This run uses the IHP SG13G2 PDK with a modified .lib file. The gates' delay, capacitance and power values were changed, so the results differ from those of the original IHP SG13G2. The other PDK files (.lef, .gds, wire RC) are unchanged.

<file path="src/rtl/move_recorder_pkg.sv">
// rtl/move_recorder_pkg.sv - shared puzzle constants: direction codes, move capacity, button indices
package move_recorder_pkg;

   // Default move capacity; ord and cnt are 2*MAX_MOVES bits wide
   localparam int MAX_MOVES = 9;

   // Bit positions within the raw button vector
   localparam int BTN_COMMIT = 4;
   localparam int BTN_UE     = 3;
   localparam int BTN_SHITA  = 2;
   localparam int BTN_HIDARI = 1;
   localparam int BTN_MIGI   = 0;

   // Two-bit move codes packed into ord
   typedef enum logic [1:0] {
      DIR_UE     = 2'd0,
      DIR_SHITA  = 2'd1,
      DIR_HIDARI = 2'd2,
      DIR_MIGI   = 2'd3
   } dir_e;

   // Recorder states
   typedef enum logic {
      ST_REC  = 1'b0,
      ST_DONE = 1'b1
   } state_e;

   // Map the direction part of a one-hot press vector to its move code
   function automatic dir_e btn_to_dir(input logic [3:0] dirs);
      dir_e d;
      if (dirs[BTN_UE])          d = DIR_UE;
      else if (dirs[BTN_SHITA])  d = DIR_SHITA;
      else if (dirs[BTN_HIDARI]) d = DIR_HIDARI;
      else                       d = DIR_MIGI;
      return d;
   endfunction

endpackage

</file>
<file path="src/rtl/btn_edge.sv">
// rtl/btn_edge.sv - prescaled button sampler with per-button press flags and priority select
module btn_edge
   import move_recorder_pkg::*;
#(
   parameter int PRESCALE_W = 12
) (
   input  logic       clk,
   input  logic       rst_n,
   input  logic [4:0] btn,
   output logic [4:0] press
);

   logic [PRESCALE_W-1:0] presc_q;
   logic [4:0]            flag_q;
   logic [4:0]            flag_n;
   logic [4:0]            cand;
   logic                  tick;

   // A sample tick is the single cycle per period where the prescaler wraps to zero
   assign tick = (presc_q == '0);

   // Free-running prescaler
   always_ff @(posedge clk) begin
      if (!rst_n) presc_q <= '0;
      else        presc_q <= presc_q + PRESCALE_W'(1);
   end

   // Choose at most one new press per tick, commit button first, then UE..MIGI
   always_comb begin
      press = '0;
      cand  = btn & ~flag_q & {5{tick}};
      if (cand[BTN_COMMIT])      press[BTN_COMMIT] = 1'b1;
      else if (cand[BTN_UE])     press[BTN_UE]     = 1'b1;
      else if (cand[BTN_SHITA])  press[BTN_SHITA]  = 1'b1;
      else if (cand[BTN_HIDARI]) press[BTN_HIDARI] = 1'b1;
      else if (cand[BTN_MIGI])   press[BTN_MIGI]   = 1'b1;
   end

   // Released buttons drop their flag; only the acted-on press raises one, so losers retry next tick
   always_comb begin
      flag_n = flag_q;
      if (tick) flag_n = (flag_q & btn) | press;
   end

   // Flag register
   always_ff @(posedge clk) begin
      if (!rst_n) flag_q <= '0;
      else        flag_q <= flag_n;
   end

endmodule

</file>
<file path="src/rtl/move_recorder.sv">
// rtl/move_recorder.sv - records up to MAX_MOVES direction presses and commits them for display
module move_recorder #(
   parameter int PRESCALE_W = 12,
   parameter int MAX_MOVES  = move_recorder_pkg::MAX_MOVES
) (
   input  logic                   clk,
   input  logic                   rst_n,
   input  logic [4:0]             btn,
   output logic [2*MAX_MOVES-1:0] ord,
   output logic [2*MAX_MOVES-1:0] cnt,
   output logic                   comp
);
   import move_recorder_pkg::*;

   localparam int W = 2*MAX_MOVES;

   logic [4:0]   press;
   logic [1:0]   code;
   state_e       state_q;
   state_e       state_n;
   logic [W-1:0] ord_q;
   logic [W-1:0] ord_n;
   logic [W-1:0] cnt_q;
   logic [W-1:0] cnt_n;

   btn_edge #(
      .PRESCALE_W (PRESCALE_W)
   ) u_btn_edge (
      .clk   (clk),
      .rst_n (rst_n),
      .btn   (btn),
      .press (press)
   );

   assign code = btn_to_dir(press[BTN_UE:BTN_MIGI]);

   // State, move list and count registers
   always_ff @(posedge clk) begin
      if (!rst_n) begin
         state_q <= ST_REC;
         ord_q   <= '0;
         cnt_q   <= '0;
      end else begin
         state_q <= state_n;
         ord_q   <= ord_n;
         cnt_q   <= cnt_n;
      end
   end

   // Next state: record directions, commit on a non-empty list, clear from DONE
   always_comb begin
      state_n = state_q;
      ord_n   = ord_q;
      cnt_n   = cnt_q;
      case (state_q)
         ST_REC: begin
            if (press[BTN_COMMIT]) begin
               if (cnt_q != '0) state_n = ST_DONE;
            end else if ((|press[BTN_UE:BTN_MIGI]) && (cnt_q < W'(MAX_MOVES))) begin
               for (int k = 0; k < MAX_MOVES; k++) begin
                  if (cnt_q == W'(k)) ord_n[2*k +: 2] = code;
               end
               cnt_n = cnt_q + W'(1);
            end
         end
         ST_DONE: begin
            if (press[BTN_COMMIT]) begin
               ord_n   = '0;
               cnt_n   = '0;
               state_n = ST_REC;
            end
         end
         default: state_n = ST_REC;
      endcase
   end

   assign ord  = ord_q;
   assign cnt  = cnt_q;
   assign comp = (state_q == ST_DONE);

endmodule

</file>
<file path="config.mk">
export PLATFORM = ihp-sg13g2
export DESIGN_NAME = move_recorder
export DESIGN_NICKNAME = d
export VERILOG_FILES = /design/src/rtl/move_recorder_pkg.sv /design/src/rtl/btn_edge.sv /design/src/rtl/move_recorder.sv
export SDC_FILE = /design/constraint.sdc
export NUM_CORES = 1
export LEC_CHECK = 0
export ABC_AREA = 1
export ABC_CLOCK_PERIOD_IN_PS = 4100
export BUFFER_PORTS_ARGS = -buffer_cell sg13g2_buf_2
export CAP_MARGIN = 20
export CORE_UTILIZATION = 40
export DETAILED_ROUTE_END_ITERATION = 8
export LIB_FILES = /design/modified/sg13g2_stdcell_typ_1p20V_25C.lib
export PLACE_DENSITY = 0.66
export SYNTH_ARGS = -nofsm -noshare
export SYNTH_HDL_FRONTEND = slang
export SYNTH_SLANG_ARGS = --single-unit
</file>
<file path="constraint.sdc">
create_clock -name clk -period 4.1 [get_ports clk]
set_input_delay 0.82 -clock clk [delete_from_list [all_inputs] [get_ports clk]]
set_output_delay 0.82 -clock clk [all_outputs]
set_load 0.05 [all_outputs]
</file>
<file path="ihp-sg13g2_excerpts/config.mk">
# Excerpt of ihp-sg13g2/config.mk
# The design's config.mk overrides what is set with ?=.
export DONT_USE_CELLS += \
sg13g2_lgcp_1 \
sg13g2_sighold \
sg13g2_slgcp_1 \
sg13g2_dfrbp_2
export CORE_MARGIN ?= 17.5
export PLACE_DENSITY ?= 0.65
export MIN_ROUTING_LAYER    ?= Metal2
export MAX_ROUTING_LAYER    ?= Metal5
</file>
<file path="ihp-sg13g2_excerpts/tech.lef">
# Excerpt of ihp-sg13g2/lef/sg13g2_tech.lef
LAYER Metal2
  TYPE ROUTING ;
  DIRECTION VERTICAL ;
  PITCH 0.48 ;
  WIDTH 0.20 ;
END Metal2
LAYER Metal3
  TYPE ROUTING ;
  DIRECTION HORIZONTAL ;
  PITCH 0.42 ;
  WIDTH 0.20 ;
END Metal3
LAYER Metal4
  TYPE ROUTING ;
  DIRECTION VERTICAL ;
  PITCH 0.48 ;
  WIDTH 0.20 ;
END Metal4
LAYER Metal5
  TYPE ROUTING ;
  DIRECTION HORIZONTAL ;
  PITCH 0.42 ;
  WIDTH 0.20 ;
END Metal5
# Excerpt of ihp-sg13g2/lef/sg13g2_stdcell.lef
SITE CoreSite
  CLASS CORE ;
  SIZE 0.48 BY 3.78 ;
END CoreSite
</file>
<file path="ihp-sg13g2_excerpts/setRC.tcl">
# Excerpt of ihp-sg13g2/setRC.tcl
# Resistance in kohm and capacitance in pF, per um of wire. Final timing uses extracted values instead.
set_layer_rc -layer Metal2 -resistance 2.53519E-03 -capacitance 1.69121E-04
set_layer_rc -layer Metal3 -resistance 1.54329E-03 -capacitance 1.82832E-04
set_layer_rc -layer Metal4 -resistance 6.31424E-04 -capacitance 1.66454E-04
set_layer_rc -layer Metal5 -resistance 6.84051E-04 -capacitance 8.57431E-05
set_wire_rc -signal -resistance 2.07259E-03 -capacitance 1.73072E-04
set_wire_rc -clock -resistance 2.48603E-03 -capacitance 1.44812E-04
</file>
<file path="ihp-sg13g2_excerpts/modified/cells.lib">
/* modified .lib: these are not the original PDK's values */
/* Excerpt of the modified library that the flow read. It holds, for a selection of cell families,
   the type with the most total area after synthesis of the first run. It also covers part of the
   worst setup path after synthesis of the first run. Delay tables are given for some arcs of that
   path, cut to the rows and columns near its slews and loads. Further tables are examples, with
   their first few index points only. Everything else is left out. */
/* /design/modified/sg13g2_stdcell_typ_1p20V_25C.lib (modified) */
library (sg13g2_stdcell_typ_1p20V_25C) {
  delay_model : table_lookup;
  capacitive_load_unit (1,pf);
  leakage_power_unit : "1pW";
  time_unit : "1ns";
  voltage_unit : "1V";
  input_threshold_pct_fall : 50;
  input_threshold_pct_rise : 50;
  nom_voltage : 1.2;
  output_threshold_pct_fall : 50;
  output_threshold_pct_rise : 50;
  slew_lower_threshold_pct_fall : 20;
  slew_lower_threshold_pct_rise : 20;
  slew_upper_threshold_pct_fall : 80;
  slew_upper_threshold_pct_rise : 80;
  power_lut_template (POWER_7x7ds1) {
    variable_1 : input_transition_time;
    variable_2 : total_output_net_capacitance;
  }
  lu_table_template (TIMING_DELAY_7x7ds1) {
    variable_1 : input_net_transition;
    variable_2 : total_output_net_capacitance;
  }
  power_lut_template (passive_POWER_7x1ds1) {
    variable_1 : input_transition_time;
  }
  cell (sg13g2_a21oi_1) {
    area : 9.072;
    cell_leakage_power : 81.2787;
    pin (Y) {
      direction : "output";
      function : "!((A1*A2)+B1)";
      max_capacitance : 0.3;
      timing () {
        related_pin : "A1";
        timing_sense : negative_unate;
        timing_type : combinational;
        cell_rise (TIMING_DELAY_7x7ds1) {
          index_1 ("0.0186, 0.0966, 0.174");
          index_2 ("0.001, 0.0234");
          values ( \
            "0.091944, 0.350258", \
            "0.14239, 0.413878", \
            "0.170004, 0.467366" \
          );
        }
      }
    }
    pin (A1) {
      direction : "input";
      capacitance : 0.00388796;
      rise_capacitance : 0.00385184;
      fall_capacitance : 0.00392408;
    }
    pin (A2) {
      direction : "input";
      capacitance : 0.00393384;
      rise_capacitance : 0.00399361;
      fall_capacitance : 0.00387408;
    }
    pin (B1) {
      direction : "input";
      capacitance : 0.00371299;
      rise_capacitance : 0.00380395;
      fall_capacitance : 0.00362205;
    }
  }
  cell (sg13g2_buf_8) {
    area : 23.5872;
    cell_leakage_power : 339.418;
    pin (X) {
      direction : "output";
      function : "A";
      max_capacitance : 2.4;
      timing () {
        related_pin : "A";
        timing_sense : positive_unate;
        timing_type : combinational;
        cell_fall (TIMING_DELAY_7x7ds1) {
          index_1 ("0.0186, 0.0966");
          index_2 ("0.001, 0.1872");
          values ( \
            "0.0825834, 0.168445", \
            "0.131259, 0.218706" \
          );
        }
      }
    }
    pin (A) {
      direction : "input";
      capacitance : 0.0103646;
      rise_capacitance : 0.0105377;
      fall_capacitance : 0.0101915;
    }
  }
  cell (sg13g2_dfrbpq_1) {
    area : 48.9888;
    cell_leakage_power : 265.468;
    pin (Q) {
      direction : "output";
      function : "IQ";
      max_capacitance : 0.3;
      timing () {
        related_pin : "CLK";
        timing_sense : non_unate;
        timing_type : rising_edge;
        cell_fall (TIMING_DELAY_7x7ds1) {
          index_1 ("0.0186, 0.0966, 0.174");
          index_2 ("0.039, 0.0648, 0.108");
          values ( \
            "0.409468, 0.505443, 0.666041", \
            "0.473093, 0.569018, 0.729362", \
            "0.515456, 0.61135, 0.77169" \
          );
        }
      }
    }
    pin (CLK) {
      direction : "input";
      capacitance : 0.00299125;
      rise_capacitance : 0.0032069;
      fall_capacitance : 0.00273967;
      internal_power () {
        rise_power (passive_POWER_7x1ds1) {
          index_1 ("0.0186, 0.0966, 0.174");
          values ( \
            "0.00972118, 0.00938124, 0.00940447" \
          );
        }
      }
    }
    pin (D) {
      direction : "input";
      capacitance : 0.00153319;
      rise_capacitance : 0.00152229;
      fall_capacitance : 0.0015441;
    }
    pin (RESET_B) {
      direction : "input";
      capacitance : 0.00549359;
      rise_capacitance : 0.00550432;
      fall_capacitance : 0.00548465;
    }
    ff (IQ,IQN) {
      clear : "RESET_B'";
      clocked_on : "CLK";
      next_state : "D";
    }
  }
  cell (sg13g2_inv_1) {
    area : 5.4432;
    cell_leakage_power : 45.3623;
    pin (Y) {
      direction : "output";
      function : "!(A)";
      max_capacitance : 0.3;
      timing () {
        related_pin : "A";
        timing_sense : negative_unate;
        timing_type : combinational;
        cell_rise (TIMING_DELAY_7x7ds1) {
          index_1 ("0.0186, 0.0966, 0.174");
          index_2 ("0.001, 0.0234");
          values ( \
            "0.0308471, 0.127345", \
            "0.0597501, 0.191068", \
            "0.074189, 0.241545" \
          );
        }
      }
      internal_power () {
        related_pin : "A";
        rise_power (POWER_7x7ds1) {
          index_1 ("0.0186, 0.0966, 0.174");
          index_2 ("0.001, 0.0234");
          values ( \
            "0.00126025, 0.0016206", \
            "0.00125987, 0.00142001", \
            "0.00141216, 0.00137377" \
          );
        }
      }
    }
    pin (A) {
      direction : "input";
      capacitance : 0.0028101;
      rise_capacitance : 0.00286082;
      fall_capacitance : 0.0027594;
    }
  }
  cell (sg13g2_nand2_1) {
    area : 7.2576;
    cell_leakage_power : 52.8096;
    pin (Y) {
      direction : "output";
      function : "!(A*B)";
      max_capacitance : 0.3;
      timing () {
        related_pin : "A";
        timing_sense : negative_unate;
        timing_type : combinational;
        cell_fall (TIMING_DELAY_7x7ds1) {
          index_1 ("0.0186, 0.0966, 0.174, 0.3294, 0.6408");
          index_2 ("0.001, 0.0234, 0.039");
          values ( \
            "0.0437165, 0.180006, 0.27243", \
            "0.0767502, 0.240119, 0.333757", \
            "0.0953704, 0.291737, 0.391775", \
            "0.120834, 0.372875, 0.490233", \
            "0.156945, 0.492601, 0.642343" \
          );
        }
      }
    }
    pin (A) {
      direction : "input";
      capacitance : 0.00366513;
      rise_capacitance : 0.0037181;
      fall_capacitance : 0.00361216;
    }
    pin (B) {
      direction : "input";
      capacitance : 0.00378221;
      rise_capacitance : 0.00393196;
      fall_capacitance : 0.00363245;
    }
  }
  cell (sg13g2_nor3_1) {
    area : 9.072;
    cell_leakage_power : 49.4437;
    pin (Y) {
      direction : "output";
      function : "!(A+B+C)";
      max_capacitance : 0.3;
      internal_power () {
        related_pin : "C";
        rise_power (POWER_7x7ds1) {
          index_1 ("0.0186, 0.0966");
          index_2 ("0.001, 0.0234, 0.039");
          values ( \
            "0.00223671, 0.00248275, 0.0024779", \
            "0.00213506, 0.00232121, 0.00233256" \
          );
        }
      }
    }
    pin (A) {
      direction : "input";
      capacitance : 0.0036734;
      rise_capacitance : 0.00362356;
      fall_capacitance : 0.00372322;
    }
    pin (B) {
      direction : "input";
      capacitance : 0.00368716;
      rise_capacitance : 0.00367543;
      fall_capacitance : 0.00369889;
    }
    pin (C) {
      direction : "input";
      capacitance : 0.00353649;
      rise_capacitance : 0.00363094;
      fall_capacitance : 0.00344203;
    }
  }
  cell (sg13g2_nor3_2) {
    area : 16.3296;
    pin (Y) {
      direction : "output";
      function : "!(A+B+C)";
      max_capacitance : 0.6;
      timing () {
        related_pin : "C";
        timing_sense : negative_unate;
        timing_type : combinational;
        cell_rise (TIMING_DELAY_7x7ds1) {
          index_1 ("0.0186, 0.0966");
          index_2 ("0.001, 0.0468");
          values ( \
            "0.0495388, 0.271273", \
            "0.0743943, 0.302638" \
          );
        }
      }
    }
    pin (A) {
      direction : "input";
      capacitance : 0.00702682;
      rise_capacitance : 0.00694657;
      fall_capacitance : 0.00710707;
    }
    pin (B) {
      direction : "input";
      capacitance : 0.0070172;
      rise_capacitance : 0.00701518;
      fall_capacitance : 0.0070192;
    }
    pin (C) {
      direction : "input";
      capacitance : 0.00679766;
      rise_capacitance : 0.00700664;
      fall_capacitance : 0.00658866;
    }
  }
  cell (sg13g2_o21ai_1) {
    area : 9.072;
    cell_leakage_power : 63.32;
    pin (Y) {
      direction : "output";
      function : "!((A1+A2)*B1)";
      max_capacitance : 0.3;
      timing () {
        related_pin : "A1";
        timing_sense : negative_unate;
        timing_type : combinational;
        cell_rise (TIMING_DELAY_7x7ds1) {
          index_1 ("0.0186, 0.0966");
          index_2 ("0.001, 0.0234");
          values ( \
            "0.130341, 0.436073", \
            "0.185929, 0.499262" \
          );
        }
      }
    }
    pin (A1) {
      direction : "input";
      capacitance : 0.00468645;
      rise_capacitance : 0.00481521;
      fall_capacitance : 0.0045577;
    }
    pin (A2) {
      direction : "input";
      capacitance : 0.00464343;
      rise_capacitance : 0.00490328;
      fall_capacitance : 0.00438359;
    }
    pin (B1) {
      direction : "input";
      capacitance : 0.00446139;
      rise_capacitance : 0.00458647;
      fall_capacitance : 0.0043363;
    }
  }
  cell (sg13g2_tiehi) {
    area : 7.2576;
    cell_leakage_power : 40.0656;
    pin (L_HI) {
      direction : "output";
      function : "1";
    }
  }
}
</file>
The following results are with the modified .lib, not the original.
# == Yosys cells after proc, flatten, opt, wreduce, memory -nomap -nowiden ==
# Cells that the tools add are included.
# word_totals
ff_bits,54
input_bits,7
out_inout_bits,37
wordCells,89
# op_classes
add_sub_neg,2
n_lt_le_gt_ge,1
eq_ne,20
n_mux,32
bitwise,6
n_reduce_logical,15
# op_table
cell,count
$mux W18,5
$eq A18 B3 Y1 const B,4
$pmux W18 S2,2
$eq A18 B2 Y1 const B,2
$reduce_and A4 Y1,9
$mux W2,12
$ne A2 B2 Y1 const B,11
$add A18 B1 Y18 const B,1
$eq A18 B1 Y1 const B,1
$eq A18 B4 Y1 const B,1
$logic_not A18 Y1,1
$lt A18 B4 Y1 const B,1
$reduce_bool A18 Y1,1
$and A5 B5 Y5,3
$add A12 B1 Y12 const B,1
$logic_not A12 Y1,1
$mux W1,10
$not A5 Y5,1
$or A5 B5 Y5,1
$mux W4,1
$reduce_or A4 Y1,1
$mux W3,1
$reduce_and A3 Y1,1
$ne A2 B1 Y1 const B,1
3 further kinds,3

# == Longest topological paths before layout ==
# Gate-level depths: netlist of the first run.
# depth
ltp_word,15
ltp_mapped,13
ltp_nobuf,13

# == Cells and area by module ==
# From an unflattened synthesis of the first run, not the netlist that was laid out.
# hier_totals
hier_cells,320
area_unflattened_um2,5042.2
# modules_own_cells
mod,n_inst,cells_per_inst,area_per_inst_um2,seq_area_each_um2
move_recorder,1,216,3429.2,1812.6
btn_edge,1,104,1613.0,832.8

# == Worst setup path after synthesis of the first run ==
# No wires, ideal clock.
# synth_path
path_kind,reg2reg
from,"register cnt_q[4], in the netlist cnt[4]"
to,"register ord_q[15], in the netlist ord[15]"
setup_time_ns,0.212
arrival_time_ns,1.879
required_time_ns,3.888
path_slack_ns,2.010
path_stages_with_launch,11
path_buffers,1
period_less_slack_ns,2.090
path_cell_list,dfrbpq_1 nor4_1 nand2_1 nor3_1 nor2b_1 nand2_2 buf_8 nor3_2 nand2_1 nor2b_1 nor2_1
# synth_via
elab_chain_len,4
word_cells_on_any_way,6
classes_between,1 x order compare; 3 x eq/ne; 2 x reduce/logical
# synth_lines
element,line,source
"start, declared",move_recorder.sv:23,logic [W-1:0] cnt_q;
"start signal, assigned",move_recorder.sv:46,cnt_q <= cnt_n;
$lt A18 B4 Y1,move_recorder.sv:59,end else if ((|press[BTN_UE:BTN_MIGI]) && (cnt_q < W'(MAX_MOVES))) begin
$logic_and A1 B1 Y1,move_recorder.sv:59,
$ne A2 B2 Y1 (no source line),-,
$reduce_and A4 Y1 (no source line) *,-,
"end signal, assigned",move_recorder.sv:45,ord_q <= ord_n;
"end, declared",move_recorder.sv:21,logic [W-1:0] ord_q;
# Every way passes the cells marked *; elsewhere a longest branch is shown, timed or not.
# A chain may end at the register's enable or synchronous reset.

# == Worst setup path after layout of the first run ==
# layout_path
from,register u_btn_edge.presc_q[2]
to,"register ord_q[9], in the netlist ord[9]"
# layout_via
elab_chain_len,11
word_cells_on_any_way,23
classes_between,3 x eq/ne; 15 x mux; 1 x bitwise; 4 x reduce/logical
# layout_lines
element,line,source
"start, declared",btn_edge.sv:13,logic [PRESCALE_W-1:0] presc_q;
"start signal, assigned",btn_edge.sv:25,else presc_q <= presc_q + PRESCALE_W'(1);
$logic_not A12 Y1 *,btn_edge.sv:20,assign tick = (presc_q == '0);
$and A5 B5 Y5 *,btn_edge.sv:31,cand = btn & ~flag_q & {5{tick}};
$mux W1 (on tied branches),"btn_edge.sv:36, btn_edge.sv:34",
$mux W1 / $mux W3 (equally long branches),"btn_edge.sv:35, btn_edge.sv:33",
$mux W2 / $mux W4 (equally long branches),"btn_edge.sv:34, btn_edge.sv:32",
$mux W3 / $mux W2 (equally long branches),"btn_edge.sv:33, move_recorder_pkg.sv:32",
$mux W4 / $mux W2 (equally long branches),"btn_edge.sv:32, move_recorder_pkg.sv:31",
$reduce_or A4 Y1 / $mux W2 (equally long branches),"move_recorder.sv:59, move_recorder.sv:61",
$logic_and A1 B1 Y1 / $mux W18 (equally long branches),move_recorder.sv:59,
$ne A2 B2 Y1 (no source line) / $mux W18 (equally long branches),-,
$reduce_and A4 Y1 (no source line) / $pmux W18 S2 (equally long branches),-,
# Every way passes the cells marked *; elsewhere a longest branch is shown, timed or not. The select of a mux whose other input is x is not followed.

# == Cells and area after synthesis of the first run, for the excerpt's cell types ==
# synth_cells_by_type
lib_cell,count,total_area_um2
dfrbpq_1,54,2645.4
nor3_1,67,607.8
inv_1,49,266.7
nor3_2,12,196.0
nand2_1,24,174.2
buf_8,5,117.9
a21oi_1,4,36.3
o21ai_1,3,27.2
tiehi,1,7.3
other types (12),126,1037.8
total,345,5116.6

# == Cell delays on the worst setup path before layout of the first run ==
# No wires, ideal clock.
# synth_path_start
path_kind,reg2reg
launch_clk_at_ns,0.0000
# synth_path_arcs
lib_cell,arc,edge_in_out,in_slew_ns,output_load_pF,cell_delay_ns
dfrbpq_1,CLK to Q,rise to fall,0.0000,0.0564,0.4592
nor4_1,A to Y,fall to rise,0.2975,0.0116,0.3303
nand2_1,A to Y,rise to fall,0.3003,0.0034,0.1424
nor3_1,C to Y,fall to rise,0.1111,0.0028,0.1067
nor2b_1,B_N to Y,rise to rise,0.0953,0.0104,0.1710
nand2_2,B to Y,rise to fall,0.1182,0.0137,0.1358
buf_8,A to X,fall to fall,0.0898,0.0626,0.1559
nor3_2,C to Y,fall to rise,0.0532,0.0146,0.1274
nand2_1,A to Y,rise to fall,0.1592,0.0027,0.1065
nor2b_1,B_N to Y,fall to fall,0.0772,0.0035,0.0964
nor2_1,B to Y,fall to rise,0.0368,0.0015,0.0470
# synth_capture
arrival_time_ns,1.8788
required_time_ns,3.8883
path_slack_ns,2.0096

The following results are with the modified .lib, not the original.
==> report_table.html, run 1 <==
<table>
<tr><th>Metric</th><th>Value</th></tr>
<tr><th colspan="2">Run status</th></tr>
<tr><td>Outcome</td><td>completed</td></tr>
<tr><th colspan="2">Pwr</th></tr>
<tr><td>Switching part of the total</td><td>26.24%</td></tr>
<tr><td>Share of power burned in registers</td><td>66.9%</td></tr>
<tr><td>Power density over the cells</td><td>164.9 nW/um^2</td></tr>
<tr><td>Final total power</td><td>988.3 uW</td></tr>
<tr><td>Internal</td><td>728.7 uW</td></tr>
<tr><td>Logic pwr share</td><td>15.8%</td></tr>
<tr><td>Relative contribution of the clock network to total power</td><td>17.3%</td></tr>
<tr><td>Pleak</td><td>0.2731 uW</td></tr>
<tr><td>Net load switching power</td><td>259.3 uW</td></tr>
<tr><td>Worst ir drop on vdd</td><td>2.929 mV</td></tr>
<tr><th colspan="2">Placed design</th></tr>
<tr><td>Final HPWL from detailed placement</td><td>6706 microns</td></tr>
<tr><td>Number of buffers inserted by port buffering</td><td>43</td></tr>
<tr><td>Worst setup timing slack at the placement stage</td><td>1545 ps</td></tr>
<tr><td>RePlAce Congestion</td><td>0.4790</td></tr>
<tr><th colspan="2">STA</th></tr>
<tr><td>Achievable Freq</td><td>0.3958 GHz</td></tr>
<tr><td>Final Cycle Share</td><td>61.62%</td></tr>
<tr><td>Worst Tran Pin Value</td><td>388.7 ps</td></tr>
<tr><td>Setup violations, final</td><td>0</td></tr>
<tr><td>Final-report hold violation count</td><td>0</td></tr>
<tr><td>Total Neg Setup Slack</td><td>0 ps</td></tr>
<tr><td>Number of max-fanout violations in the final report</td><td>0</td></tr>
<tr><td>Setup WS post-layout</td><td>1574 ps</td></tr>
<tr><td>Minimum hold slack</td><td>503.2 ps</td></tr>
<tr><td>Crit path time final</td><td>2526 ps</td></tr>
<tr><td>Max_slew headroom</td><td>84.50%</td></tr>
<tr><td>Max Clock Skew</td><td>5.908 ps</td></tr>
<tr><td>Unrepaired setup endpoints after global routing</td><td>no</td></tr>
<tr><td>Number of pins exceeding their max-slew limit in the final report</td><td>0</td></tr>
<tr><th colspan="2">Critical path</th></tr>
<tr><td>Critical path data required time</td><td>4230 ps</td></tr>
<tr><td>Crit Path Class</td><td>reg2reg</td></tr>
<tr><td>Data arrival time of the worst path</td><td>2660 ps</td></tr>
<tr><td>Setup crit start kind</td><td>flop</td></tr>
<tr><td>Crit-path max FO</td><td>8</td></tr>
<tr><td>Setup crit end kind</td><td>flop</td></tr>
<tr><th colspan="2">Synth</th></tr>
<tr><td>Synthesized cell area</td><td>5117 sq um</td></tr>
<tr><td>Register area share after synthesis</td><td>51.70%</td></tr>
<tr><td>Post-Syn Instances</td><td>345</td></tr>
<tr><td>Post-Synthesis Mean Instance Area</td><td>14.83 sq um</td></tr>
<tr><td>Number of distinct library cells after synthesis</td><td>21</td></tr>
<tr><td>Yosys Warn Count</td><td>1</td></tr>
<tr><td>Flip-flop and latch count after synthesis</td><td>54</td></tr>
<tr><th colspan="2">Die</th></tr>
<tr><td>Number of tap cells inserted</td><td>0</td></tr>
<tr><td>Die width</td><td>148.1 microns</td></tr>
<tr><td>Row count</td><td>29</td></tr>
<tr><td>I/O pins</td><td>44</td></tr>
<tr><td>Area of the die</td><td>21930 sq um</td></tr>
<tr><td>Effective utilization at floorplan</td><td>41.38%</td></tr>
<tr><td>Area of the core</td><td>12370 sq um</td></tr>
<tr><td>Die height</td><td>148.1 microns</td></tr>
<tr><th colspan="2">Global routing</th></tr>
<tr><td>Global-route wire length before repair</td><td>14050 microns</td></tr>
<tr><td>Final global-route overflow total</td><td>0</td></tr>
<tr><td>GR Layer Usage Metal3</td><td>9.195%</td></tr>
<tr><td>Antenna violations before repair</td><td>0</td></tr>
<tr><td>Metal2 track demand over resource in global routing</td><td>13.71%</td></tr>
<tr><td>Metal4 demand-to-capacity share in global routing</td><td>0.06297%</td></tr>
<tr><td>Top Usage Layer GRT</td><td>Metal2</td></tr>
<tr><td>Largest net degree at the start of global routing</td><td>9</td></tr>
<tr><td>Global router's overall resource usage</td><td>5.616%</td></tr>
<tr><td>Number of global-route vias before repair</td><td>2367</td></tr>
<tr><th colspan="2">Routing</th></tr>
<tr><td>Post-DRT Antenna Nets</td><td>0</td></tr>
<tr><td>Detailed-route wire length per cell</td><td>18.54 microns</td></tr>
<tr><td>Total Wirelength</td><td>8493 microns</td></tr>
<tr><td>Total number of vias</td><td>2303</td></tr>
<tr><td>Total DRC errors in the routed layout</td><td>0</td></tr>
<tr><td>DRC marker count from the first detailed-route iteration</td><td>118</td></tr>
<tr><td>Count of TritonRoute iterations in the first routing pass</td><td>4</td></tr>
<tr><td>Vias per cell</td><td>5.028</td></tr>
<tr><th colspan="2">Finish</th></tr>
<tr><td>Core occupancy in the finished layout</td><td>48.48%</td></tr>
<tr><td>Sequential standard cell area</td><td>2645 sq um</td></tr>
<tr><td>Final #Nets</td><td>465</td></tr>
<tr><td>Layout overhead on the synthesized area</td><td>17.16%</td></tr>
<tr><td>Multi-input logic area</td><td>2018 sq um</td></tr>
<tr><td>Antenna diode instance count</td><td>0</td></tr>
<tr><td>Number of filler cells placed in the layout</td><td>776</td></tr>
<tr><td>Proportion of layout cells with a drive suffix above 1</td><td>17.47%</td></tr>
<tr><th colspan="2">Clock tree</th></tr>
<tr><td>Resized cells post-CTS</td><td>0</td></tr>
<tr><td>Source-to-sink clock delay at the later pin of the worst-skew pair</td><td>340 ps</td></tr>
<tr><td>Count of buffers added by post-CTS timing repair for setup</td><td>0</td></tr>
<tr><td>Register clock-pin slew on the reported worst setup and hold paths</td><td>70 ps</td></tr>
<tr><td>Root buffer cell</td><td>buf_4</td></tr>
<tr><td>Clock tree sinks</td><td>54</td></tr>
<tr><td>Depth of the CTS H-tree</td><td>3</td></tr>
<tr><td>Number of buffers added to fix hold violations after cts</td><td>0</td></tr>
<tr><td>CTS Buf Count</td><td>9</td></tr>
<tr><td>Largest buffer count on any clock path</td><td>2</td></tr>
<tr><td>CTS tree</td><td>built</td></tr>
<tr><th colspan="2">Run</th></tr>
<tr><td>Reported max-cap violation count</td><td>0</td></tr>
<tr><th colspan="2">Min path</th></tr>
<tr><td>Path class of the lowest-slack min-delay path</td><td>reg2reg</td></tr>
</table>
-- sequential cells by signal, indices dropped and copies added, names as in the netlist --
signal              flops
u_btn_edge.flag_q       5
comp                    1
cnt                    18
ord                    18
u_btn_edge.presc_q     12
-- kinds of logic (layout without fill, tap and decap cells) --
group,after synthesis,after routing,share of synthesized area [%]
flops,54,54,51.70
simple gates,222,222,38.19
compound gates,7,7,1.241
buf+inv,61,121,8.723
other cells,1,54,0.1418
-- worst max-delay path: stages (launching register included) --
cell and delay (ps):
dfrbpq_1 380, nor2_2 80, nand2_1 110, nor2_2 90, nand2_2 180, buf_1 210
nor2b_1 110, nor2_2 110, nand2_1 90, nand2_2 140, buf_1 310, nor3_2 210
nand2_1 120, nor2b_1 110, nor2_1 60
-- through the flow --
stage | instance area, sq um | instances
3_3_place_gp | 5846 | 447
6_report | 5995 | 458
3_5_place_dp | 5846 | 447
5_1_grt | 5995 | 458
4_1_cts | 5995 | 458
2_1_floorplan | 5501 | 398
-- power by group through the flow --
stage | clock network, uW | logic (uW) | registers [uW]
4_1_cts | 181 | 156 | 661
6_report | 171 | 156 | 661
2_1_floorplan | 0 | 100 | 698
3_5_place_dp | 0 | 156 | 674
3_3_place_gp | 0 | 155 | 674
5_1_grt | 199 | 175 | 662
-- cells in the final DEF, fill, tap and decap left out --
cell,netlist,layout
nand2_2,2,2
nor3_1,67,67
nor2b_2,5,5
buf_4,1,9
buf_1,5,17
inv_4,1,1
nand2b_1,1,1
nor2b_1,16,16
dfrbpq_1,54,54
nor4_1,4,4
a21oi_1,4,4
nand3_1,4,4
tiehi,1,54
nand4_1,1,1
buf_2,0,45
nor2_2,6,6
nand2_1,24,24
inv_1,49,49
nor2_1,80,80
nor3_2,12,12
o21ai_1,3,3
-- final cells by class --
class | instances | share of cell area [%]
clock buffer | 11 | 2.482
inverter | 50 | 4.631
multi-input combinational | 229 | 33.66
sequential | 54 | 44.13
tie | 54 | 6.538
timing repair buffer | 60 | 8.565
-- synthesized netlist by cell type --
library cell / number / area [sq um]
nor2_2: 6 / 65.32
dfrbpq_1: 54 / 2645
nand4_1: 1 / 10.89
a21oi_1: 4 / 36.29
nor4_1: 4 / 43.55
nand2b_1: 1 / 9.072
buf_4: 1 / 14.52
inv_4: 1 / 10.89
buf_8: 5 / 117.9
nor2b_2: 5 / 63.50
tiehi: 1 / 7.258
nor2_1: 80 / 580.6
nand2_2: 2 / 21.77
nor3_2: 12 / 196.0
nor2b_1: 16 / 145.2
o21ai_1: 3 / 27.22
nor3_1: 67 / 607.8
nand2_1: 24 / 174.2
inv_1: 49 / 266.7
nand3_1: 4 / 36.29
buf_1: 5 / 36.29
-- metal layers --
layer	part of all wire [%]	wire [microns]
Metal5	0	0
Metal4	1.5	126
Metal3	45	3818
Metal2	54	4548
-- worst paths after layout --
kind / start / to / slack [ps] / cells past startpoint
min reg2reg: u_btn_edge.presc_q[0] / u_btn_edge.presc_q[0] / 500 / 1
max: u_btn_edge.presc_q[2] / ord[9] / 1570 / 14
min: u_btn_edge.presc_q[0] / u_btn_edge.presc_q[0] / 500 / 1
max reg2reg: u_btn_edge.presc_q[2] / ord[9] / 1570 / 14
No activity file was read; power rests on OpenSTA's default activity.
==> run 2: changes to the inputs <==
--- a/config.mk
+++ b/config.mk
@@ -6,7 +6,7 @@
 export NUM_CORES = 1
 export LEC_CHECK = 0
 export ABC_AREA = 1
-export ABC_CLOCK_PERIOD_IN_PS = 4100
+export ABC_CLOCK_PERIOD_IN_PS = 2550
 export BUFFER_PORTS_ARGS = -buffer_cell sg13g2_buf_2
 export CAP_MARGIN = 20
 export CORE_UTILIZATION = 40
==> constraint.sdc (replaced) <==
create_clock -name clk -period 2.55 [get_ports clk]
set_input_delay 0.51 -clock clk [delete_from_list [all_inputs] [get_ports clk]]
set_output_delay 0.51 -clock clk [all_outputs]
set_load 0.05 [all_outputs]
The following results are with the modified .lib, not the original.
==> report_table.html, run 2 (same netlist as run 1, synthesis figures left out) <==
<table>
<tr><th>Metric</th><th>Value</th></tr>
<tr><th colspan="2">Routing</th></tr>
<tr><td>Detailed-route wire length per cell</td><td>18.79 microns (+1.3%)</td></tr>
<tr><td>Top routing layer used</td><td>Metal4</td></tr>
<tr><td>Total DRC errors in the routed layout</td><td>0 (unchanged)</td></tr>
<tr><td>Total Wirelength</td><td>8775 microns (+3.3%)</td></tr>
<tr><td>DRC marker count from the first detailed-route iteration</td><td>73 (-38%)</td></tr>
<tr><td>Count of TritonRoute iterations in the first routing pass</td><td>4 (unchanged)</td></tr>
<tr><td>Vias per cell</td><td>4.974 (-1.1%)</td></tr>
<tr><td>Metal3 wire length</td><td>3918 microns (+2.6%)</td></tr>
<tr><td>Detailed-routed wire length on Metal4</td><td>85 microns (-33%)</td></tr>
<tr><td>Post-DRT Antenna Nets</td><td>0 (unchanged)</td></tr>
<tr><td>Total number of vias</td><td>2323 (+0.87%)</td></tr>
<tr><td>Routed length on Metal2</td><td>4771 microns (+4.9%)</td></tr>
<tr><th colspan="2">Critical path</th></tr>
<tr><td>Setup crit start kind</td><td>flop</td></tr>
<tr><td>Crit Path Class</td><td>reg2reg</td></tr>
<tr><td>Setup crit end kind</td><td>flop</td></tr>
<tr><td>Data arrival time of the worst path</td><td>2450 ps (-210 ps)</td></tr>
<tr><td>Setup slack on the worst flop-to-flop path</td><td>220 ps (-1360 ps)</td></tr>
<tr><td>Critical path data required time</td><td>2670 ps (-1560 ps)</td></tr>
<tr><td>Crit-path max FO</td><td>5 (-3)</td></tr>
<tr><th colspan="2">Die</th></tr>
<tr><td>Die height</td><td>148.1 microns (unchanged)</td></tr>
<tr><td>Effective utilization at floorplan</td><td>41.38% (unchanged)</td></tr>
<tr><td>I/O pins</td><td>44 (unchanged)</td></tr>
<tr><td>Number of tap cells inserted</td><td>0 (unchanged)</td></tr>
<tr><td>Area of the die</td><td>21930 sq um (unchanged)</td></tr>
<tr><td>Die width</td><td>148.1 microns (unchanged)</td></tr>
<tr><td>Row count</td><td>29 (unchanged)</td></tr>
<tr><td>Area of the core</td><td>12370 sq um (unchanged)</td></tr>
<tr><th colspan="2">STA</th></tr>
<tr><td>Final Cycle Share</td><td>91.45% (+30 points)</td></tr>
<tr><td>Unrepaired setup endpoints after global routing</td><td>no</td></tr>
<tr><td>Achievable Freq</td><td>0.4288 GHz (+8.3%)</td></tr>
<tr><td>Final-report hold violation count</td><td>0 (unchanged)</td></tr>
<tr><td>Setup violations, final</td><td>0 (unchanged)</td></tr>
<tr><td>Number of pins exceeding their max-slew limit in the final report</td><td>0 (unchanged)</td></tr>
<tr><td>Minimum hold slack</td><td>435.1 ps (-68.07 ps)</td></tr>
<tr><td>Max Clock Skew</td><td>6.391 ps (+0.4835 ps)</td></tr>
<tr><td>Number of max-fanout violations in the final report</td><td>0 (unchanged)</td></tr>
<tr><td>Worst Tran Pin Value</td><td>386.6 ps (-2.062 ps)</td></tr>
<tr><td>Max_slew headroom</td><td>84.58% (about the same)</td></tr>
<tr><td>Total Neg Setup Slack</td><td>0 ps (unchanged)</td></tr>
<tr><td>Crit path time final</td><td>2332 ps (-194.3 ps)</td></tr>
<tr><th colspan="2">Run status</th></tr>
<tr><td>Outcome</td><td>completed</td></tr>
<tr><th colspan="2">Run</th></tr>
<tr><td>Reported max-cap violation count</td><td>0 (unchanged)</td></tr>
<tr><th colspan="2">Placed design</th></tr>
<tr><td>Cell Area, Placed</td><td>5895 sq um (+0.84%)</td></tr>
<tr><td>Number of buffers inserted by port buffering</td><td>43 (unchanged)</td></tr>
<tr><td>Post-Place Cells</td><td>451 (+0.89%)</td></tr>
<tr><td>RePlAce Congestion</td><td>0.4915 (+2.6%)</td></tr>
<tr><td>Final HPWL from detailed placement</td><td>7075 microns (+5.5%)</td></tr>
<tr><th colspan="2">Finish</th></tr>
<tr><td>Most common cell after layout, fill and taps aside</td><td>nor2_1</td></tr>
<tr><td>Core occupancy in the finished layout</td><td>49.19% (+0.70 points)</td></tr>
<tr><td>Post-route design area</td><td>6082 sq um (+1.5%)</td></tr>
<tr><td>Antenna diode instance count</td><td>0 (unchanged)</td></tr>
<tr><td>Layout overhead on the synthesized area</td><td>18.87%</td></tr>
<tr><td>Proportion of layout cells with a drive suffix above 1</td><td>17.99% (+0.52 points)</td></tr>
<tr><td>Number of filler cells placed in the layout</td><td>757 (-2.4%)</td></tr>
<tr><td>Most frequent cells in the layout</td><td>80 x nor2_1, 67 x nor3_1, 54 x dfrbpq_1, 54 x tiehi, 49 x inv_1</td></tr>
<tr><td>Final #Nets</td><td>474 (+1.9%)</td></tr>
<tr><td>Post-route non-filler standard cell count</td><td>467 (+2.0%)</td></tr>
<tr><th colspan="2">Clock tree</th></tr>
<tr><td>CTS Buf Count</td><td>9 (unchanged)</td></tr>
<tr><td>Register clock-pin slew on the reported worst setup and hold paths</td><td>70 ps (about the same)</td></tr>
<tr><td>Depth of the CTS H-tree</td><td>3 (unchanged)</td></tr>
<tr><td>Root buffer cell</td><td>buf_4</td></tr>
<tr><td>Largest buffer count on any clock path</td><td>2 (unchanged)</td></tr>
<tr><td>CTS tree</td><td>built</td></tr>
<tr><td>Source-to-sink clock delay at the later pin of the worst-skew pair</td><td>340 ps (about the same)</td></tr>
<tr><td>Clock tree sinks</td><td>54 (unchanged)</td></tr>
<tr><th colspan="2">Global routing</th></tr>
<tr><td>Antenna violations before repair</td><td>0 (unchanged)</td></tr>
<tr><td>Global-route wire length before repair</td><td>14380 microns (+2.3%)</td></tr>
<tr><td>Global router's overall resource usage</td><td>5.735% (+0.12 points)</td></tr>
<tr><td>Final global-route overflow total</td><td>0 (unchanged)</td></tr>
<tr><td>Largest net degree at the start of global routing</td><td>9 (unchanged)</td></tr>
<tr><td>Number of global-route vias before repair</td><td>2454 (+3.7%)</td></tr>
<tr><th colspan="2">Pwr</th></tr>
<tr><td>Pleak</td><td>0.2724 uW (-0.26%)</td></tr>
<tr><td>Power density over the cells</td><td>261.8 nW/um^2 (+59%)</td></tr>
<tr><td>Worst ir drop on vdd</td><td>2.458 mV (-16%)</td></tr>
<tr><th colspan="2">Min path</th></tr>
<tr><td>Path class of the lowest-slack min-delay path</td><td>in2reg</td></tr>
</table>
[run 2: cell count changes in the layout (fill, tap and decap cells not counted), sizes merged]
cell and change:
buf +9
[run 2: cell type report]
type	instances	area (sq um)	area share (%)
Inverter	50	277.6	4.564
Timing Repair Buffer	69	600.6	9.875
Tie cell	54	391.9	6.444
Clock buffer	11	148.8	2.446
Multi-Input combinational cell	229	2018	33.17
Sequential cell	54	2645	43.50
[run 2: per-layer routing]
layer,GRT usage [%],vias to the layer above
Metal3,9.437,18
Metal1,-,1321
Metal5,0,-
Metal2,14.00,984
Metal4,0,0
[run 2: what timing repair did]
item	CTS	global route
endpoints found under the hold margin	0	0
setup endpoints to repair	0	3
setup buffers	0	5
gates resized for setup	0	0
hold buffers	0	0
[run 2: report_power, final]
group / switching, uW / total [uW] / internal [uW]
Combinational: 204 / 257 / 53.4
Clock: 191 / 271 / 79.5
Sequential: 20.8 / 1060 / 1040
[run 2: worst paths after layout]
path                         start  cells past startpoint                    end
max                         cnt[4]                     10                 ord[5]
min                         btn[2]                      3   u_btn_edge.flag_q[2]
max reg2reg                 cnt[4]                     10                 ord[5]
min reg2reg  u_btn_edge.presc_q[0]                      1  u_btn_edge.presc_q[0]
[run 2: metrics by stage]
stage	worst slack (ps)	total power, uW
6_report	217.9	1592
5_1_grt	27.61	1670
4_1_cts	209.1	1602
3_5_place_dp	262.6	1336
3_3_place_gp	283.7	1331
2_1_floorplan	459.6	1283
[run 2: critical path: stages, from the launching register on]
cell	delay (ps)
dfrbpq_1	370
nor4_1	380
nand2_1	170
nor3_1	120
nor2b_1	190
nand2_2	180
buf_1	230
nor3_2	180
nand2_1	120
nor2b_1	100
nor2_1	70
==> run 3: changes to the inputs <==
--- a/config.mk
+++ b/config.mk
@@ -8,11 +8,11 @@
 export ABC_AREA = 1
 export ABC_CLOCK_PERIOD_IN_PS = 2550
 export BUFFER_PORTS_ARGS = -buffer_cell sg13g2_buf_2
-export CAP_MARGIN = 20
 export CORE_UTILIZATION = 40
 export DETAILED_ROUTE_END_ITERATION = 8
 export LIB_FILES = /design/modified/sg13g2_stdcell_typ_1p20V_25C.lib
-export PLACE_DENSITY = 0.66
+export PLACE_DENSITY_LB_ADDON = 0.15
+export SLEW_MARGIN = 20
 export SYNTH_ARGS = -nofsm -noshare
 export SYNTH_HDL_FRONTEND = slang
 export SYNTH_SLANG_ARGS = --single-unit
The following results are with the modified .lib, not the original.
==> report_table.html, run 3 (same netlist as run 1, synthesis figures left out) <==
<table>
<tr><th>Metric</th><th>Value</th></tr>
<tr><th colspan="2">Run status</th></tr>
<tr><td>Outcome</td><td>completed</td></tr>
<tr><th colspan="2">Pwr</th></tr>
<tr><td>Switching part of the total</td><td>26.15% (about the same)</td></tr>
<tr><td>Net load switching power</td><td>417.5 uW (+0.36%)</td></tr>
<tr><td>Logic pwr share</td><td>16.6% (+0.4 points)</td></tr>
<tr><td>Pleak</td><td>0.2688 uW (-1.3%)</td></tr>
<tr><td>Relative contribution of the clock network to total power</td><td>16.9% (about the same)</td></tr>
<tr><td>Power density over the cells</td><td>260.7 nW/um^2 (-0.42%)</td></tr>
<tr><td>Internal</td><td>1179 uW (+0.27%)</td></tr>
<tr><td>Share of power burned in registers</td><td>66.5% (-0.3 points)</td></tr>
<tr><td>Worst ir drop on vdd</td><td>3.959 mV (+61%)</td></tr>
<tr><th colspan="2">Clock tree</th></tr>
<tr><td>Depth of the CTS H-tree</td><td>3 (unchanged)</td></tr>
<tr><td>CTS Buf Count</td><td>9 (unchanged)</td></tr>
<tr><td>Register clock-pin slew on the reported worst setup and hold paths</td><td>70 ps (about the same)</td></tr>
<tr><td>Clock tree sinks</td><td>54 (unchanged)</td></tr>
<tr><td>Source-to-sink clock delay at the later pin of the worst-skew pair</td><td>340 ps (about the same)</td></tr>
<tr><td>Number of buffers added to fix hold violations after cts</td><td>0 (unchanged)</td></tr>
<tr><td>CTS tree</td><td>built</td></tr>
<tr><td>Root buffer cell</td><td>buf_4</td></tr>
<tr><td>Largest buffer count on any clock path</td><td>2 (unchanged)</td></tr>
<tr><th colspan="2">Min path</th></tr>
<tr><td>Startpoint of the tightest hold check path</td><td>btn[2]</td></tr>
<tr><td>Endpoint of the worst hold path</td><td>u_btn_edge.flag_q[2]</td></tr>
<tr><td>Path class of the lowest-slack min-delay path</td><td>in2reg</td></tr>
<tr><td>Hold Path Cell Cnt</td><td>3 (unchanged)</td></tr>
<tr><th colspan="2">STA</th></tr>
<tr><td>Crit path time final</td><td>2310 ps (-21.90 ps)</td></tr>
<tr><td>Max_slew headroom</td><td>87.19% (+2.6 points)</td></tr>
<tr><td>Final Cycle Share</td><td>90.59% (-0.86 points)</td></tr>
<tr><td>Setup violations, final</td><td>0 (unchanged)</td></tr>
<tr><td>Final-report hold violation count</td><td>0 (unchanged)</td></tr>
<tr><td>Number of pins exceeding their max-slew limit in the final report</td><td>0 (unchanged)</td></tr>
<tr><td>Worst Tran Pin Value</td><td>321.3 ps (-65.34 ps)</td></tr>
<tr><td>Achievable Freq</td><td>0.4329 GHz (+0.95%)</td></tr>
<tr><td>Total Neg Setup Slack</td><td>0 ps (unchanged)</td></tr>
<tr><td>Minimum hold slack</td><td>437.1 ps (+1.985 ps)</td></tr>
<tr><td>Max Clock Skew</td><td>8.031 ps (+1.640 ps)</td></tr>
<tr><td>Unrepaired setup endpoints after global routing</td><td>no</td></tr>
<tr><td>Number of max-fanout violations in the final report</td><td>0 (unchanged)</td></tr>
<tr><th colspan="2">Finish</th></tr>
<tr><td>Proportion of layout cells with a drive suffix above 1</td><td>19.35% (+1.4 points)</td></tr>
<tr><td>Number of filler cells placed in the layout</td><td>767 (+1.3%)</td></tr>
<tr><td>Core occupancy in the finished layout</td><td>49.54% (+0.35 points)</td></tr>
<tr><td>Most common cell after layout, fill and taps aside</td><td>nor2_1</td></tr>
<tr><td>Layout overhead on the synthesized area</td><td>19.72%</td></tr>
<tr><td>Most frequent cells in the layout</td><td>79 x nor2_1, 67 x nor3_1, 54 x dfrbpq_1, 54 x tiehi, 49 x inv_1</td></tr>
<tr><td>Post-route design area</td><td>6125 sq um (+0.72%)</td></tr>
<tr><td>Antenna diode instance count</td><td>0 (unchanged)</td></tr>
<tr><td>Final #Nets</td><td>472 (-0.42%)</td></tr>
<tr><th colspan="2">Die</th></tr>
<tr><td>Number of tap cells inserted</td><td>0 (unchanged)</td></tr>
<tr><td>Effective utilization at floorplan</td><td>41.38% (unchanged)</td></tr>
<tr><td>Die height</td><td>148.1 microns (unchanged)</td></tr>
<tr><td>Area of the core</td><td>12370 sq um (unchanged)</td></tr>
<tr><td>Row count</td><td>29 (unchanged)</td></tr>
<tr><td>Die width</td><td>148.1 microns (unchanged)</td></tr>
<tr><td>I/O pins</td><td>44 (unchanged)</td></tr>
<tr><td>Area of the die</td><td>21930 sq um (unchanged)</td></tr>
<tr><th colspan="2">Routing</th></tr>
<tr><td>Total DRC errors in the routed layout</td><td>0 (unchanged)</td></tr>
<tr><td>Total number of vias</td><td>2319 (-0.17%)</td></tr>
<tr><td>Total Wirelength</td><td>8779 microns (about the same)</td></tr>
<tr><td>Count of TritonRoute iterations in the first routing pass</td><td>4 (unchanged)</td></tr>
<tr><td>Detailed-route wire length per cell</td><td>18.88 microns (+0.48%)</td></tr>
<tr><td>Post-DRT Antenna Nets</td><td>0 (unchanged)</td></tr>
<tr><td>DRC marker count from the first detailed-route iteration</td><td>170 (+130%)</td></tr>
<tr><td>Vias per cell</td><td>4.987 (+0.26%)</td></tr>
<tr><th colspan="2">Critical path</th></tr>
<tr><td>FF-to-FF path depth</td><td>12 (+2)</td></tr>
<tr><td>Setup crit end kind</td><td>flop</td></tr>
<tr><td>Critical R2R Launch</td><td>u_btn_edge.presc_q[2]</td></tr>
<tr><td>Worst reg2reg endpoint</td><td>ord[5]</td></tr>
<tr><td>Crit-path cells</td><td>nor2_2 &gt; nand2_1 &gt; nor2_2 &gt; nand2_2 &gt; buf_2 &gt; nor3_2 &gt; nor2_1 &gt; nand2_1 &gt; nor3_2 &gt; nand2_1 &gt; nor2b_1 &gt; nor2_1</td></tr>
<tr><td>Crit-path max FO</td><td>8 (+3)</td></tr>
<tr><td>Library cell contributing the largest single delay on the critical path</td><td>dfrbpq_1</td></tr>
<tr><td>Setup slack on the worst flop-to-flop path</td><td>240 ps (+20 ps)</td></tr>
<tr><td>Crit Path Class</td><td>reg2reg</td></tr>
<tr><td>Most Frequent Cell on Critical Path</td><td>nand2_1</td></tr>
<tr><td>Setup crit start kind</td><td>flop</td></tr>
<tr><td>Data arrival time of the worst path</td><td>2450 ps (about the same)</td></tr>
<tr><td>Critical path data required time</td><td>2690 ps (+20 ps)</td></tr>
<tr><td>Longest individual stage delay on the worst path</td><td>400 ps (+20 ps)</td></tr>
<tr><th colspan="2">Placed design</th></tr>
<tr><td>RePlAce Congestion</td><td>0.4936 (+0.43%)</td></tr>
<tr><td>Final HPWL from detailed placement</td><td>6956 microns (-1.7%)</td></tr>
<tr><td>Number of buffers inserted by port buffering</td><td>43 (unchanged)</td></tr>
<tr><td>Cell Area, Placed</td><td>5904 sq um (+0.15%)</td></tr>
<tr><th colspan="2">Run</th></tr>
<tr><td>Reported max-cap violation count</td><td>0 (unchanged)</td></tr>
<tr><th colspan="2">Global routing</th></tr>
<tr><td>Antenna violations before repair</td><td>0 (unchanged)</td></tr>
<tr><td>Global router's overall resource usage</td><td>5.918% (+0.18 points)</td></tr>
<tr><td>Number of global-route vias before repair</td><td>2414 (-1.6%)</td></tr>
<tr><td>Largest net degree at the start of global routing</td><td>9 (unchanged)</td></tr>
<tr><td>Global-route wire length before repair</td><td>14660 microns (+2.0%)</td></tr>
<tr><td>Final global-route overflow total</td><td>0 (unchanged)</td></tr>
</table>
==> run 3: changes by cell type in the layout (fill, tap and decap cells not counted) <==
cell,before,now
nor2_1,80,79
nor4_1,4,3
buf_1,22,17
buf_4,9,10
nand2_1,24,23
buf_8,1,3
nor4_2,0,1
nor2_2,6,7
nand2_2,2,3
==> run 3: area by class of cell <==
class	count	area (sq um)	area share, %
tie	54	391.9	6.398
inverter	50	277.6	4.532
sequential	54	2645	43.19
timing repair buffer	67	626.0	10.22
clock buffer	11	148.8	2.429
multi-input combinational	229	2036	33.23
==> run 3: how the worst max path moves through the flow <==
stage | endpoint | startpoint
6_report | ord[5] | u_btn_edge.presc_q[2]
3_5_place_dp | cnt[5] | u_btn_edge.presc_q[0]
2_1_floorplan | ord[15] | cnt[4]
3_3_place_gp | cnt[5] | u_btn_edge.presc_q[0]
4_1_cts | cnt[12] | u_btn_edge.presc_q[0]
5_1_grt | ord[15] | u_btn_edge.presc_q[0]
==> run 3: through the flow <==
stage	total power (uW)	std cells	setup slack, ps
6_report	1597	465	239.9
2_1_floorplan	1283	398	459.6
3_3_place_gp	1342	449	143.4
4_1_cts	1613	460	82.63
5_1_grt	1683	465	4.788
3_5_place_dp	1345	449	104.5
==> run 3: per-layer routing <==
layer,wire length [microns],share of wire [%],global-route usage [%],vias to the layer above
Metal1,-,-,-,1318
Metal2,4853,55,15.18,975
Metal3,3815,43,9.179,26
Metal4,109,1.2,0,0
Metal5,0,0,0,-
==> run 3: power groups by stage <==
stage | combinational, uW | sequential [uW] | clock (uW)
3_5_place_dp | 262 | 1080 | 0
6_report | 265 | 1060 | 269
5_1_grt | 298 | 1060 | 322
3_3_place_gp | 260 | 1080 | 0
4_1_cts | 262 | 1060 | 289
2_1_floorplan | 161 | 1120 | 0
==> run 3: critical path: cells and delay by family, from the launching register on <==
| kind | cells | cell delay, ps |
|---|---|---|
| flip-flops | 1 | 400 |
| AND/OR/NAND/NOR | 11 | 1520 |
| buffers and inverters | 1 | 190 |
==> run 3: timing repair <==
action / 4_1_cts / 5_1_grt
endpoints found under the setup margin: 0 / 29
setup buffers: 0 / 5
gates resized for setup: 0 / 4
hold endpoints to repair: 0 / 0
